===== src/rtl/blink_pkg.sv =====
// Shared mode encodings and FSM state type for the LED blink controller.
package blink_pkg;

    localparam logic [1:0] MODE_OFF   = 2'd0;
    localparam logic [1:0] MODE_SOLID = 2'd1;
    localparam logic [1:0] MODE_BLINK = 2'd2;
    localparam logic [1:0] MODE_BURST = 2'd3;

    typedef enum logic [1:0] {
        IDLE   = 2'd0,
        ON_PH  = 2'd1,
        OFF_PH = 2'd2
    } state_t;

endpackage


===== src/rtl/blink_prescaler.sv =====
// Divides the clock into one-cycle phase ticks, one every DIV enabled cycles.
// tick is decoded from the counter so it lines up with the DIV-th cycle after a clear.
module blink_prescaler #(
    parameter int DIV = 4
) (
    input  logic clk,
    input  logic clr_n,
    input  logic en,
    input  logic sync_clr,
    output logic tick
);

    localparam int PW = (DIV > 2) ? $clog2(DIV) : 1;

    logic [PW-1:0] pc;

    assign tick = en && (pc == PW'(DIV - 1));

    // Count enabled cycles, wrapping on tick; held at zero while disabled or cleared.
    always_ff @(posedge clk or negedge clr_n) begin
        if (!clr_n) begin
            pc <= '0;
        end else if (sync_clr || !en || tick) begin
            pc <= '0;
        end else begin
            pc <= pc + PW'(1);
        end
    end

endmodule


===== src/rtl/blink_ctrl.sv =====
// LED sequence controller: OFF / SOLID / BLINK / BURST with registered outputs.
// The FSM, phase counter and burst counter live here; the prescaler supplies ticks.
module blink_ctrl
    import blink_pkg::*;
#(
    parameter int DIV   = 4,
    parameter int CNT_W = 4
) (
    input  logic             clk,
    input  logic             clr_n,
    input  logic             start,
    input  logic             stop,
    input  logic [1:0]       mode,
    input  logic [CNT_W-1:0] half_period,
    input  logic [CNT_W-1:0] burst_len,
    output logic             led,
    output logic [CNT_W-1:0] cnt,
    output logic             busy,
    output logic             done
);

    state_t           state, state_nxt;
    logic [CNT_W-1:0] cnt_nxt;
    logic [CNT_W-1:0] bcnt, bcnt_nxt;
    logic [1:0]       mode_q;
    logic [CNT_W-1:0] hp_q;
    logic [CNT_W-1:0] bl_q;
    logic             done_nxt;
    logic             load;
    logic             presc_clr;
    logic             tick;

    blink_prescaler #(.DIV(DIV)) u_presc (
        .clk      (clk),
        .clr_n    (clr_n),
        .en       (busy),
        .sync_clr (presc_clr),
        .tick     (tick)
    );

    // Next-state, counter and done decode; stop always wins over start and ticks.
    always_comb begin
        state_nxt = state;
        cnt_nxt   = cnt;
        bcnt_nxt  = bcnt;
        done_nxt  = 1'b0;
        load      = 1'b0;
        presc_clr = 1'b0;
        case (state)
            IDLE: begin
                if (start && !stop) begin
                    load      = 1'b1;
                    presc_clr = 1'b1;
                    cnt_nxt   = '0;
                    bcnt_nxt  = '0;
                    case (mode)
                        // OFF spends a single busy cycle in OFF_PH so led stays low.
                        MODE_OFF:   state_nxt = OFF_PH;
                        MODE_BURST: begin
                            if (burst_len == '0) begin
                                done_nxt = 1'b1;
                            end else begin
                                state_nxt = ON_PH;
                            end
                        end
                        default:    state_nxt = ON_PH;
                    endcase
                end
            end
            ON_PH, OFF_PH: begin
                if (stop) begin
                    state_nxt = IDLE;
                    cnt_nxt   = '0;
                    bcnt_nxt  = '0;
                    presc_clr = 1'b1;
                end else if (mode_q == MODE_OFF) begin
                    state_nxt = IDLE;
                end else if (mode_q == MODE_SOLID) begin
                    state_nxt = ON_PH;
                end else if (tick) begin
                    if (cnt == hp_q - CNT_W'(1)) begin
                        cnt_nxt = '0;
                        if (state == ON_PH) begin
                            state_nxt = OFF_PH;
                        end else if (mode_q == MODE_BURST &&
                                     (bcnt + CNT_W'(1)) == bl_q) begin
                            // bcnt never exceeds bl_q-1, so the increment cannot wrap.
                            state_nxt = IDLE;
                            bcnt_nxt  = '0;
                            done_nxt  = 1'b1;
                        end else begin
                            state_nxt = ON_PH;
                            if (mode_q == MODE_BURST) begin
                                bcnt_nxt = bcnt + CNT_W'(1);
                            end
                        end
                    end else begin
                        cnt_nxt = cnt + CNT_W'(1);
                    end
                end
            end
            default: begin
                state_nxt = IDLE;
                cnt_nxt   = '0;
                bcnt_nxt  = '0;
            end
        endcase
    end

    // State, counters and outputs register together so led/busy track the state.
    always_ff @(posedge clk or negedge clr_n) begin
        if (!clr_n) begin
            state <= IDLE;
            cnt   <= '0;
            bcnt  <= '0;
            led   <= 1'b0;
            busy  <= 1'b0;
            done  <= 1'b0;
        end else begin
            state <= state_nxt;
            cnt   <= cnt_nxt;
            bcnt  <= bcnt_nxt;
            led   <= (state_nxt == ON_PH);
            busy  <= (state_nxt != IDLE);
            done  <= done_nxt;
        end
    end

    // Capture the sequence configuration when a start is accepted; half_period 0 acts as 1.
    always_ff @(posedge clk or negedge clr_n) begin
        if (!clr_n) begin
            mode_q <= MODE_OFF;
            hp_q   <= CNT_W'(1);
            bl_q   <= '0;
        end else if (load) begin
            mode_q <= mode;
            hp_q   <= (half_period == '0) ? CNT_W'(1) : half_period;
            bl_q   <= burst_len;
        end
    end

endmodule


===== config.mk =====
export PLATFORM = asap7
export DESIGN_NAME = blink_ctrl
export DESIGN_NICKNAME = d
export VERILOG_FILES = /design/src/rtl/blink_pkg.sv /design/src/rtl/blink_prescaler.sv /design/src/rtl/blink_ctrl.sv
export SDC_FILE = /design/constraint.sdc
export NUM_CORES = 1
export LEC_CHECK = 0
export ABC_AREA = 1
export BUFFER_PORTS_ARGS = -buffer_cell BUFx2_ASAP7_75t_R
export CORE_MARGIN = 2
export CORE_UTILIZATION = 30
export CORNER = BC
export CTS_BUF_LIST = BUFx16f_ASAP7_75t_R
export DETAILED_ROUTE_END_ITERATION = 7
export PLACE_DENSITY_LB_ADDON = 0.25
export SYNTH_ARGS = -nofsm -noshare
export SYNTH_HDL_FRONTEND = slang
export SYNTH_HIERARCHICAL = 1
export SYNTH_MINIMUM_KEEP_SIZE = 0
export SYNTH_SLANG_ARGS = --single-unit

===== constraint.sdc =====
# times in ps, capacitances in fF
create_clock -name clk -period 233 [get_ports clk]
set_clock_uncertainty 5 [all_clocks]
set_input_delay 46.6 -clock clk [delete_from_list [all_inputs] [get_ports clk]]
set_output_delay 46.6 -clock clk [all_outputs]
set_load 2 [all_outputs]

# Yosys cells after proc, flatten, opt, wreduce, memory -nomap -nowiden

Cells that the tools add are included.

Memories kept: 0
Output and inout bits: 7
Bits in registers: 25
RAM bits: 0
Input bits: 14
Bits in latches: 0
Memory bits (read-only): 0

Div/mod/pow operators: 0
Magnitude comparators: 0
Eq/ne operators: 16
Reduce and logical (&&, ||, !) cells: 16
Mux-type cells: 44
Shift operators: 0
$add $sub $neg: 4
Multipliers: 0
Bitwise operators: 0

Operators with widths:

| operator            | number |
|---|---|
| $mux 4              | 15 |
| $mux 2              | 9 |
| $pmux 4 s2          | 2 |
| $mux 1              | 14 |
| $ne 3x3->1 const B  | 4 |
| $add 4x1->4 const B | 2 |
| $eq 2x2->1 const B  | 4 |
| $eq 4x4->1          | 2 |
| $logic_not 4->1     | 2 |
| $pmux 2 s2          | 2 |
| $reduce_and 7->1    | 1 |
| $eq 2x1->1 const B  | 3 |
| $logic_not 2->1     | 3 |
| $ne 4x4->1 const B  | 1 |
| $pmux 1 s2          | 2 |
| $reduce_and 4->1    | 1 |
| $sub 4x1->4 const B | 1 |
| $logic_and 1x1->1   | 3 |
| $ne 3x2->1 const B  | 1 |
| $add 2x1->2 const B | 1 |
| $logic_not 1->1     | 2 |
| $logic_or 1x1->1    | 2 |
| $ne 2x2->1 const B  | 1 |
| $reduce_bool 2->1   | 1 |
| $reduce_or 2->1     | 1 |

# Logic depth before layout (Yosys ltp)

Gate-level depths: netlist of the first run.

Word-level depth: 12
Gate-level depth with buffers: 11

# Modules after synthesis

The synthesis of the first run kept the hierarchy.

By module, submodules not included:

| module          | seq. area each (sq um) | cells an instance | times used | area each (sq um) |
|---|---|---|---|---|
| blink_ctrl      | 8.340                  | 201               | 1          | 25.063 |
| blink_prescaler | 0.758                  | 10                | 1          | 1.458 |

# Least setup slack after synthesis of the first run

OpenSTA, ideal clock, no wires.

Kind: register -> register
Start point: register hp_q[2]
End point: register bcnt[2]
Cell stages (with the launch flop): 9
Arrival time: 187.6 ps
Clock period less this slack: 207.8 ps
Setup slack: 25.2 ps
Path through: DFFASRHQNx1 > NAND3x2 > XNOR2x2 > NAND2x1 > OA21x2 > NOR2x2 > NAND2x2 > NAND2x1 > OAI21x1

Longest elaborated chain between the ends: 4

Ends and longest elaborated chain:

| element                    | line              | source |
|---|---|---|
| start, declared            | blink_ctrl.sv:26  | `logic [CNT_W-1:0] hp_q;` |
| start signal, assigned     | blink_ctrl.sv:137 | `hp_q <= (half_period == '0) ? CNT_W'(1) : half_period;` |
| $sub 4x1->4                | blink_ctrl.sv:81  | `if (cnt == hp_q - CNT_W'(1)) begin` |
| $eq 4x4->1                 | blink_ctrl.sv:81  |  |
| $ne 3x3->1 (no line)       | -                 |  |
| $reduce_and 7->1 (no line) | -                 |  |
| end signal, assigned       | blink_ctrl.sv:122 | `bcnt <= bcnt_nxt;` |
| end, declared              | blink_ctrl.sv:24  | `logic [CNT_W-1:0] bcnt, bcnt_nxt;` |

No other way between the ends.
A chain may end at the register's enable or synchronous reset.

# Final worst setup path of the first run

Start point: register hp_q[1]
End point: register bcnt[2]

Same word-level chain as after synthesis.

==> run metrics, run 1 <==
CP endpoint kind=register; post-synthesis to final-layout area growth=20.51%; GRT Total Usage=3.123%; Max Freq=4567 MHz; clock edge transition at the registers on the reported setup and hold paths=9 ps; fin crit share=93.97%; max incr delay on CP=42 ps; capture point of the worst reg-to-reg path=bcnt[2]$_DFFE_PN0P_; Final min period=219.0 ps; vias in the first global route=1,558; clk sinks=24; HPWL Detailed=390.5 um; total power draw=0.6223 mW; worst skew pair latency=29 ps; relative slew slack=75.64%; R2R depth=9; most used cell, CP=NAND2x1; DRT Pass-1 Iters=2; post_cts resized=0; count of final setup violators=0; FF-to-FF Start=hp_q[1]$_DFFE_PN0P_; ANT nets after route=0; commonest non-fill, non-tap cells in the layout=31 x INVx1, 29 x NAND2x1, 24 x NOR2x1, 24 x DFFASRHQNx1, 24 x TIEHIx1; CP Capture Point=bcnt[2]$_DFFE_PN0P_; DRC violations left=0; initial core utilization=30.92%; die height=13.40 um; R2R setup slack=14 ps; status=finished clean; share of layout cells above drive strength 1=24.42%; cells along the critical path=BUFx3 -> NAND3x2 -> XNOR2x2 -> NAND2x1 -> OA21x2 -> NOR2x2 -> NAND2x2 -> NAND2x1 -> OAI21x1; Hold Violations, Final=0; non-filler instance count after layout=326; CP arrival=229 ps; clock root cell=BUFx16f; detailed-route wire length=453 um; dpl cells=322; Bufs on Longest Clock Path=2; cell area after synthesis=26.52 sq um; die area=~180 sq um; TritonCTS clock tree=done; row cnt=34; setup TNS=0 ps; Final Core Density=37.27%; Max H-tree Level=1; maximum VDD drop=around 4.4 mV; Tightest Pin Transition=77.96 ps; Layout Nets=273; Final Wtd Congestion=0.5595; Fill cells=442; post-detailed-route wirelength per cell=approximately 1.4 um; Seq pwr share=29.0%; Yosys cell types=28; diode count=0; Yosys Warn Count=33; Post-CTS Setup Inserts=0; Worst Path Required=about 240 ps; Clock Power Share=~28%; largest net degree at the start of global routing=25; Synth Area per Inst=0.1257 sq um; sequential fraction of the synthesis area=34.30%; crit start category=register; IO Count=21; core region area=approximately 86 sq um; CP max FO=6; Net Sw Frac=38.43%; total gr overflow=0; switching power=0.2392 mW; first-pass GRT wire length=around 730 um; RSZ-0062 raised after global routing=no; CTS buffer count=3; Leak=16.39 nW; Gate power share=a little over two fifths; critical path type=reg -> reg; Post-Synthesis Cells=211; DR iter-0 viols=20; maxcap violations=0; crit path from=hp_q[1]$_DFFE_PN0P_; routed via count=approximately 1,700; drt via density=5.230; cell internal pwr=0.3831 mW; Cell Pwr Density=between 15,000 and 20,000 nW/um^2; CP max stage cell=DFFASRHQNx1; Slew Limit Fails=0; Port Buffers=20; Seq cells post-synth=24; Chip Width=approximately 13 um; most common cell after layout, fill and taps aside=INVx1; HP Class=in -> async; cts hold-fix bufs=0
[area by class of cell]
type	instances	area, sq um	area share [%]
clock buffers	3	0.9623	3.011
clock inverters	1	0.05832	0.1825
inverters	37	1.720	5.383
multi-input cells	140	14.84	46.44
flip-flops and latches	24	9.098	28.47
well taps	68	1.983	6.204
tie cells	24	1.050	3.285
repair buffers	29	2.245	7.026
[power groups by stage]
| stage | logic [mW] | registers (mW) | clock network (mW) |
|---|---|---|---|
| 2_1_floorplan | 0.247 | 0.166 | 0 |
| 3_3_place_gp | 0.266 | 0.182 | 0 |
| 3_5_place_dp | 0.267 | 0.183 | 0 |
| 4_1_cts | 0.268 | 0.181 | 0.179 |
| 5_1_grt | 0.278 | 0.182 | 0.184 |
| 6_report | 0.265 | 0.180 | 0.177 |
[synth_stat cells]
cell         instances  area (sq um)
BUFx6f               2        0.2916
NOR2x2               3        0.4374
AND3x1              11        0.9623
OR4x1                2        0.2041
OAI21x1             15         1.750
DFFASRHQNx1         24         9.098
NOR2x1              24         2.100
AND2x4               1        0.1458
INVx1               31         1.356
BUFx3                3        0.2624
NAND3x1              7         1.123
NAND2x2              2        0.2916
NOR3x1               4        0.6415
AOI21x1              6        0.6998
INVx2                5        0.2916
OA21x2               2        0.2041
XOR2x2               5        0.8019
BUFx2                3        0.2187
NAND3x2              1        0.2916
XNOR2x2              2        0.3208
OR2x2                2        0.1750
AND5x1               1        0.1166
NAND2x1             29         2.537
AND2x2               6        0.5249
AO32x1               1        0.1166
INVx3                1       0.07290
AO21x1              16         1.400
TIEHIx1              2       0.08748
[metal layers]
layer / up-vias / global-route usage [%] / wire length [um]
M7: - / 0 / 0
M6: 0 / 0 / 0
M5: 0 / 0.9713 / 10
M4: 9 / 1.125 / 30
M3: 49 / 5.380 / 191
M2: 921 / 7.816 / 221
M1: 726 / - / -
[worst min path at each step]
stage                                  startpoint                      end  slack (ps)
after global placement    u_presc/pc[0]$_DFF_PN0_  u_presc/pc[0]$_DFF_PN0_          42
after floorplan                             clr_n      hp_q[0]$_DFFE_PN1P_          16
final                                       clr_n      bcnt[3]$_DFFE_PN0P_          24
after global routing                        clr_n      bcnt[2]$_DFFE_PN0P_          25
after CTS                                   clr_n      bcnt[3]$_DFFE_PN0P_          25
after detailed placement  u_presc/pc[0]$_DFF_PN0_  u_presc/pc[0]$_DFF_PN0_          42
[per-stage QoR]
stage,hold slack (ps),area (sq um),setup slack (ps)
2_1_floorplan,15.81,27.48,25.19
3_3_place_gp,41.82,30.94,18.71
3_5_place_dp,41.79,30.94,15.23
4_1_cts,24.76,31.96,13.23
5_1_grt,24.94,31.96,5.904
6_report,23.92,31.96,14.04
[worst max-delay path, delay by kind of cell, from the launching register on]
kind | cells | cell delay [ps]
simple gates | 5 | 75
compound gates | 2 | 29
flops | 1 | 42
xor+xnor | 1 | 29
buf+inv | 1 | 21
[sequential cells by signal (all words and copies together) (netlist names)]
signal and flops:
bcnt 4, bl_q 4, busy 1, cnt 4, done 1, hp_q 4, mode_q 2, state 2
u_presc/pc 2
[cells by family (layout without fill, tap and decap cells)]
family          count (synthesis)  count (layout)  synth area share, %
simple gates                   93              93                36.01
buf+inv                        45              70                9.401
compound gates                 40              40                15.72
flops                          24              24                34.30
xor+xnor                        7               7                4.233
other cells                     2              24               0.3299
No activity file was read; power rests on OpenSTA's default activity.
==> inputs of run 2 (changes only) <==
--- a/config.mk
+++ b/config.mk
@@ -8,7 +8,7 @@
 export ABC_AREA = 1
 export BUFFER_PORTS_ARGS = -buffer_cell BUFx2_ASAP7_75t_R
 export CORE_MARGIN = 2
-export CORE_UTILIZATION = 30
+export CORE_UTILIZATION = 40
 export CORNER = BC
 export CTS_BUF_LIST = BUFx16f_ASAP7_75t_R
 export DETAILED_ROUTE_END_ITERATION = 7
==> run 2 against run 1 <==
- critical path depth did not move
- via count shrank 0.76%
- highest routed layer unchanged
- fmax down 1.8%
- register-to-register slack lost 4 ps
- first-iteration DRC count down 15%
- worst hold slack gained 0.15 ps
- combinational power rose by 2%
- sequential power shrank 3%
- worst setup slack got worse by 3.9 ps
- power decreased by 0.79%
- non-clock buffer count unchanged
==> run metrics, run 2 (synthesis results as in run 1) <==
Clock Power Share=27.9% (was 28.5%); Leak=16.37 nW (was 16.39 nW); maximum VDD drop=4.968 mV (was 4.426 mV); Final Wtd Congestion=0.5378 (was 0.5595); GRT Total Usage=3.622% (was 3.123%); share of layout cells above drive strength 1=24.12% (was 24.42%); Max H-tree Level=1 (unchanged); R2R setup slack=10 ps (was 14 ps); Post-CTS Setup Inserts=0 (unchanged); maxcap violations=0 (unchanged); die area=147.4 sq um (was 179.6 sq um); M4 wire length=29 um (was 30 um); DRC violations left=0 (unchanged); HPWL Detailed=366.7 um (was 390.5 um); RSZ-0062 raised after global routing=no (unchanged); post_cts resized=0 (unchanged); Slew Limit Fails=0 (unchanged); clock edge transition at the registers on the reported setup and hold paths=9 ps (about the same); drt via density=5.371 (was 5.230); clk sinks=24 (unchanged); largest net degree at the start of global routing=25 (unchanged); critical path type=reg -> reg (unchanged); fin crit share=95.67% (was 93.97%); post-detailed-route wirelength per cell=1.340 um (was 1.390 um); cell internal pwr=0.3828 mW (was 0.3831 mW); CP max FO=6 (unchanged); crit start category=register (unchanged); row cnt=29 (was 34); Final min period=222.9 ps (was 219.0 ps); core region area=63.00 sq um (was 85.76 sq um); Net Sw Frac=38.00% (was 38.43%); initial core utilization=42.10% (was 30.92%); die height=12.14 um (was 13.40 um); HP Class=in -> async (unchanged); diode count=0 (unchanged); ANT nets after route=0 (unchanged); commonest non-fill, non-tap cells in the layout=31 x INVx1, 29 x NAND2x1, 24 x NOR2x1, 24 x DFFASRHQNx1, 24 x TIEHIx1 (unchanged); DR iter-0 viols=17 (was 20); Tightest Pin Transition=77.60 ps (was 77.96 ps); capture point of the worst reg-to-reg path=bcnt[3]$_DFFE_PN0P_ (was bcnt[2]$_DFFE_PN0P_); CP endpoint kind=register (unchanged); clock root cell=BUFx16f (unchanged); Port Buffers=20 (unchanged); DRT Pass-1 Iters=3 (was 2); count of final setup violators=0 (unchanged); most common cell after layout, fill and taps aside=INVx1 (unchanged); FF-to-FF Start=hp_q[0]$_DFFE_PN1P_ (was hp_q[1]$_DFFE_PN0P_); post-synthesis to final-layout area growth=19.19% (was 20.51%); Gate power share=43.7% (was 42.5%); Hold Violations, Final=0 (unchanged); routed via count=1,692 (was 1,705); M3 WL=188 um (was 191 um); Chip Width=12.14 um (was 13.40 um); first-pass GRT wire length=710 um (was 731 um); status=finished clean (unchanged); relative slew slack=75.75% (was 75.64%); CTS buffer count=3 (unchanged); Cell Pwr Density=19,530 nW/um^2 (was 19,470 nW/um^2); Layout Nets=273 (unchanged); total power draw=0.6174 mW (was 0.6223 mW); Seq pwr share=28.4% (was 29.0%); cts hold-fix bufs=0 (unchanged); Max Freq=4486 MHz (was 4567 MHz); switching power=0.2346 mW (was 0.2392 mW); M2 WL=195 um (was 221 um); CP arrival=232 ps (was 229 ps); worst skew pair latency=29 ps (about the same); total gr overflow=0 (unchanged); detailed-route wire length=422 um (was 453 um); Bufs on Longest Clock Path=2 (unchanged); Worst Path Required=242 ps (was 243 ps); setup TNS=0 ps (unchanged); vias in the first global route=1,551 (was 1,558); TritonCTS clock tree=done (unchanged); R2R depth=9 (unchanged); IO Count=21 (unchanged)
==> run 2: cell types whose count changed in the layout (fill, tap and decap cells not counted) <==
cell and change:
INVx2 -1
==> run 2: critical path: stages (launching register included) <==
cell         delay (ps)
DFFASRHQNx1          47
BUFx3                23
NAND3x2              16
XNOR2x2              29
NAND2x1              13
OA21x2               22
NOR2x2               12
NAND2x2              21
NAND2x1              11
OAI21x1               7
==> run 2: worst max path at each step <==
stage | slack (ps) | start | endpoint
floorplan | 25 | hp_q[2]$_DFFE_PN0P_ | bcnt[2]$_DFFE_PN0P_
global placement | 14 | hp_q[0]$_DFFE_PN1P_ | bcnt[2]$_DFFE_PN0P_
detailed placement | 12 | hp_q[0]$_DFFE_PN1P_ | bcnt[3]$_DFFE_PN0P_
CTS | 10 | hp_q[0]$_DFFE_PN1P_ | bcnt[3]$_DFFE_PN0P_
global route | 3 | hp_q[0]$_DFFE_PN1P_ | bcnt[3]$_DFFE_PN0P_
finish | 10 | hp_q[0]$_DFFE_PN1P_ | bcnt[3]$_DFFE_PN0P_
==> run 2: final cells by class <==
| type | count | area, sq um |
|---|---|---|
| sequential | 24 | 9.098 |
| tie | 24 | 1.050 |
| multi-input combinational | 140 | 14.84 |
| clock buffer | 3 | 0.9623 |
| fill | 365 | 31.39 |
| timing repair buffer | 29 | 2.245 |
| inverter | 37 | 1.720 |
| tap | 58 | 1.691 |
==> run 2: layer usage <==
layer	GRT usage [%]	share of wire, %
M7	0	0
M6	0	0
M5	1.041	2.1
M4	1.308	6.9
M3	6.559	45
M2	8.781	46
==> run 2: through the flow <==
step | hold WS (ps) | area (sq um) | utilization (%) | worst slack (ps) | cells
after CTS | 24.62 | 31.61 | 50.17 | 10.21 | 315
final | 24.07 | 31.61 | 50.17 | 10.09 | 315
after detailed placement | 41.90 | 30.65 | 48.65 | 11.73 | 312
after global routing | 25.70 | 31.61 | 50.17 | 3.480 | 315
after global placement | 41.74 | 30.65 | 48.65 | 14.38 | 312
after floorplan | 15.81 | 27.48 | - | 25.19 | 233
==> run 2: power by group through the flow <==
stage	logic, mW	clock network [mW]	registers [mW]
2_1_floorplan	0.247	0	0.166
3_3_place_gp	0.271	0	0.177
3_5_place_dp	0.272	0	0.178
4_1_cts	0.273	0.173	0.176
5_1_grt	0.285	0.179	0.177
6_report	0.270	0.173	0.175
==> inputs of run 3 (changes only) <==
==> constraint.sdc (replaced) <==
# times in ps, capacitances in fF
create_clock -name clk -period 190 [get_ports clk]
set_clock_uncertainty 5 [all_clocks]
set_input_delay 38 -clock clk [delete_from_list [all_inputs] [get_ports clk]]
set_output_delay 38 -clock clk [all_outputs]
set_load 2 [all_outputs]
==> run 3 against run 2 <==
- the flow now finishes with violations (negative setup slack)
- combinational power rose by 67%
- via count rose by 16%
- power rose by 44%
- flip-flop and latch count did not move
- clock power rose by 29%
- utilization rose by 8.4 points
- fmax rose by 9.0%
- critical path type unchanged
- largest power group unchanged
==> run metrics, run 3 (synthesis results as in run 1) <==
worst skew pair latency=31 ps (was 29 ps); DRC violations left=0 (unchanged); routed via count=1,968 (was 1,692); total gr overflow=0 (unchanged); Cell Pwr Density=24,090 nW/um^2 (was 19,530 nW/um^2); Slew Limit Fails=0 (unchanged); Chip Width=12.14 um (unchanged); HP Class=in -> async (unchanged); Top delay family on crit path=simple AND/OR/NAND/NOR gates (unchanged); Gate power share=50.7% (was 43.7%); TritonCTS clock tree=done (unchanged); Worst Path Required=201 ps (was 242 ps); R2R depth=10 (was 9); pre-CTS WS=-13.63 ps (was 11.73 ps); WP buf/inv=2 (was 1); critical path type=reg -> reg (unchanged); initial core utilization=42.10% (unchanged); clock edge transition at the registers on the reported setup and hold paths=12 ps (was 9 ps); largest net degree at the start of global routing=25 (unchanged); Final min period=204.5 ps (was 222.9 ps); Max H-tree Level=1 (unchanged); status=finished with violations (was finished clean); CP max stage cell=DFFASRHQNx1 (unchanged); ANT nets after route=0 (unchanged); count of final setup violators=11 (was 0); Hold Violations, Final=0 (unchanged); CP endpoint kind=register (unchanged); DR iter-0 viols=15 (was 17); final setup margin=-14.54 ps (was 10.09 ps); clk sinks=24 (unchanged); most used cell, CP=NAND2x1 (unchanged); CTS buffer count=3 (unchanged); clock root cell=BUFx16f (unchanged); crit start category=register (unchanged); cells along the critical path=BUFx6f -> XOR2x2 -> NAND2x1 -> NAND2x1 -> NAND2x1 -> OA21x2 -> NOR2x2 -> NAND2x2 -> BUFx3 -> OAI21x1 (was BUFx3 -> NAND3x2 -> XNOR2x2 -> NAND2x1 -> OA21x2 -> NOR2x2 -> NAND2x2 -> NAND2x1 -> OAI21x1); GRT Total Usage=4.245% (was 3.622%); DRT Pass-1 Iters=2 (was 3); IO Count=21 (unchanged); CP Depth=10 (was 9); share of layout cells above drive strength 1=38.59% (was 24.12%); Net Sw Frac=36.76% (was 38.00%); maximum VDD drop=6.992 mV (was 4.968 mV); row cnt=29 (unchanged); die height=12.14 um (unchanged); first-pass GRT wire length=827 um (was 710 um); Seq pwr share=24.1% (was 28.4%); most common cell after layout, fill and taps aside=BUFx3 (was INVx1); HPWL Detailed=401.2 um (was 366.7 um); cts hold-fix bufs=0 (unchanged); Fill cells=382 (was 365); final hold slack=11.46 ps (was 24.07 ps); die area=147.4 sq um (unchanged); vias in the first global route=1,894 (was 1,551); Tightest Pin Transition=82.24 ps (was 77.60 ps); drt via density=5.333 (was 5.371); post-detailed-route wirelength per cell=1.333 um (was 1.340 um); RSZ-0062 raised after global routing=yes (was no); Bufs on Longest Clock Path=2 (unchanged); maxcap violations=0 (unchanged); Leak=22.36 nW (was 16.37 nW); detailed-route wire length=492 um (was 422 um); CP max FO=7 (was 6); switching power=0.3265 mW (was 0.2346 mW); Port Buffers=20 (unchanged); Clock Power Share=25.1% (was 27.9%); cell internal pwr=0.5617 mW (was 0.3828 mW); CP arrival=215 ps (was 232 ps); relative slew slack=74.30% (was 75.75%); fin crit share=107.7% (was 95.67%); Max Freq=4889 MHz (was 4486 MHz); max incr delay on CP=42 ps (was 47 ps); post-synthesis to final-layout area growth=39.03% (was 19.19%); Final Wtd Congestion=0.5375 (was 0.5378); Layout Nets=326 (was 273); failing checks=negative setup slack; core region area=63.00 sq um (unchanged); diode count=0 (unchanged); commonest non-fill, non-tap cells in the layout=57 x BUFx3, 30 x INVx1, 27 x NAND2x1 (was 31 x INVx1, 29 x NAND2x1, 24 x NOR2x1, 24 x DFFASRHQNx1, 24 x TIEHIx1)
## run 3: cell types whose count changed in the layout (fill, tap and decap cells not counted), sizes merged
| cell | before | now |
|---|---|---|
| INV | 37 | 38 |
| BUF | 32 | 85 |
## run 3: path summary, 6_finish.rpt
check                                   startpoint                 endpoint  slack (ps)
max                            hp_q[1]$_DFFE_PN0P_      bcnt[3]$_DFFE_PN0P_         -15
min                                          clr_n      hp_q[1]$_DFFE_PN0P_          11
max reg2reg                    hp_q[1]$_DFFE_PN0P_      bcnt[3]$_DFFE_PN0P_         -15
min reg2reg                u_presc/pc[1]$_DFF_PN0_  u_presc/pc[1]$_DFF_PN0_          47
max in group asynchronous                    clr_n      hp_q[0]$_DFFE_PN1P_         131
min in group clk                    half_period[3]      hp_q[3]$_DFFE_PN0P_          15
## run 3: metal layers
layer	routed length, um	track usage [%]	vias up	share of wire [%]
M7	0	0	-	0
M6	0	0	0	0
M5	15	1.562	0	3.0
M4	33	1.335	12	6.7
M3	220	7.965	65	45
M2	223	9.851	1060	45
M1	-	-	831	-
## run 3: area by class of cell
| cell class | count | area [sq um] | area share [%] |
|---|---|---|---|
| Tie cell | 24 | 1.050 | 2.847 |
| Timing Repair Buffer | 82 | 7.173 | 19.45 |
| Sequential cell | 24 | 9.098 | 24.67 |
| Multi-Input combinational cell | 140 | 15.09 | 40.93 |
| Tap cell | 58 | 1.691 | 4.587 |
| Clock inverter | 1 | 0.07290 | 0.1977 |
| Inverter | 37 | 1.735 | 4.705 |
| Clock buffer | 3 | 0.9623 | 2.610 |
## run 3: repair_timing
item	4_1_cts	5_1_grt
endpoints found under the hold margin	0	0
pin swaps	7	3
resized for setup	3	1
setup buffers	7	2
endpoints found under the setup margin	12	12
## run 3: power by group through the flow
stage	Clock (mW)	Combinational [mW]	Sequential, mW
CTS	0.225	0.453	0.214
detailed placement	0	0.424	0.219
floorplan	0	0.305	0.204
global route	0.232	0.472	0.217
global placement	0	0.421	0.219
finish	0.223	0.451	0.214
## run 3: metrics by stage
stage               util (%)  TNS (ps)  total power [mW]  area (sq um)  std cells
global placement       55.13    -103.8            0.6401         34.73        356
detailed placement     55.13    -110.6            0.6431         34.73        356
CTS                    58.07    -99.37            0.8921         36.58        367
floorplan                  -    -71.85            0.5089         27.54        233
global route           58.53    -189.4            0.9199         36.87        369
finish                 58.53    -114.2            0.8882         36.87        369
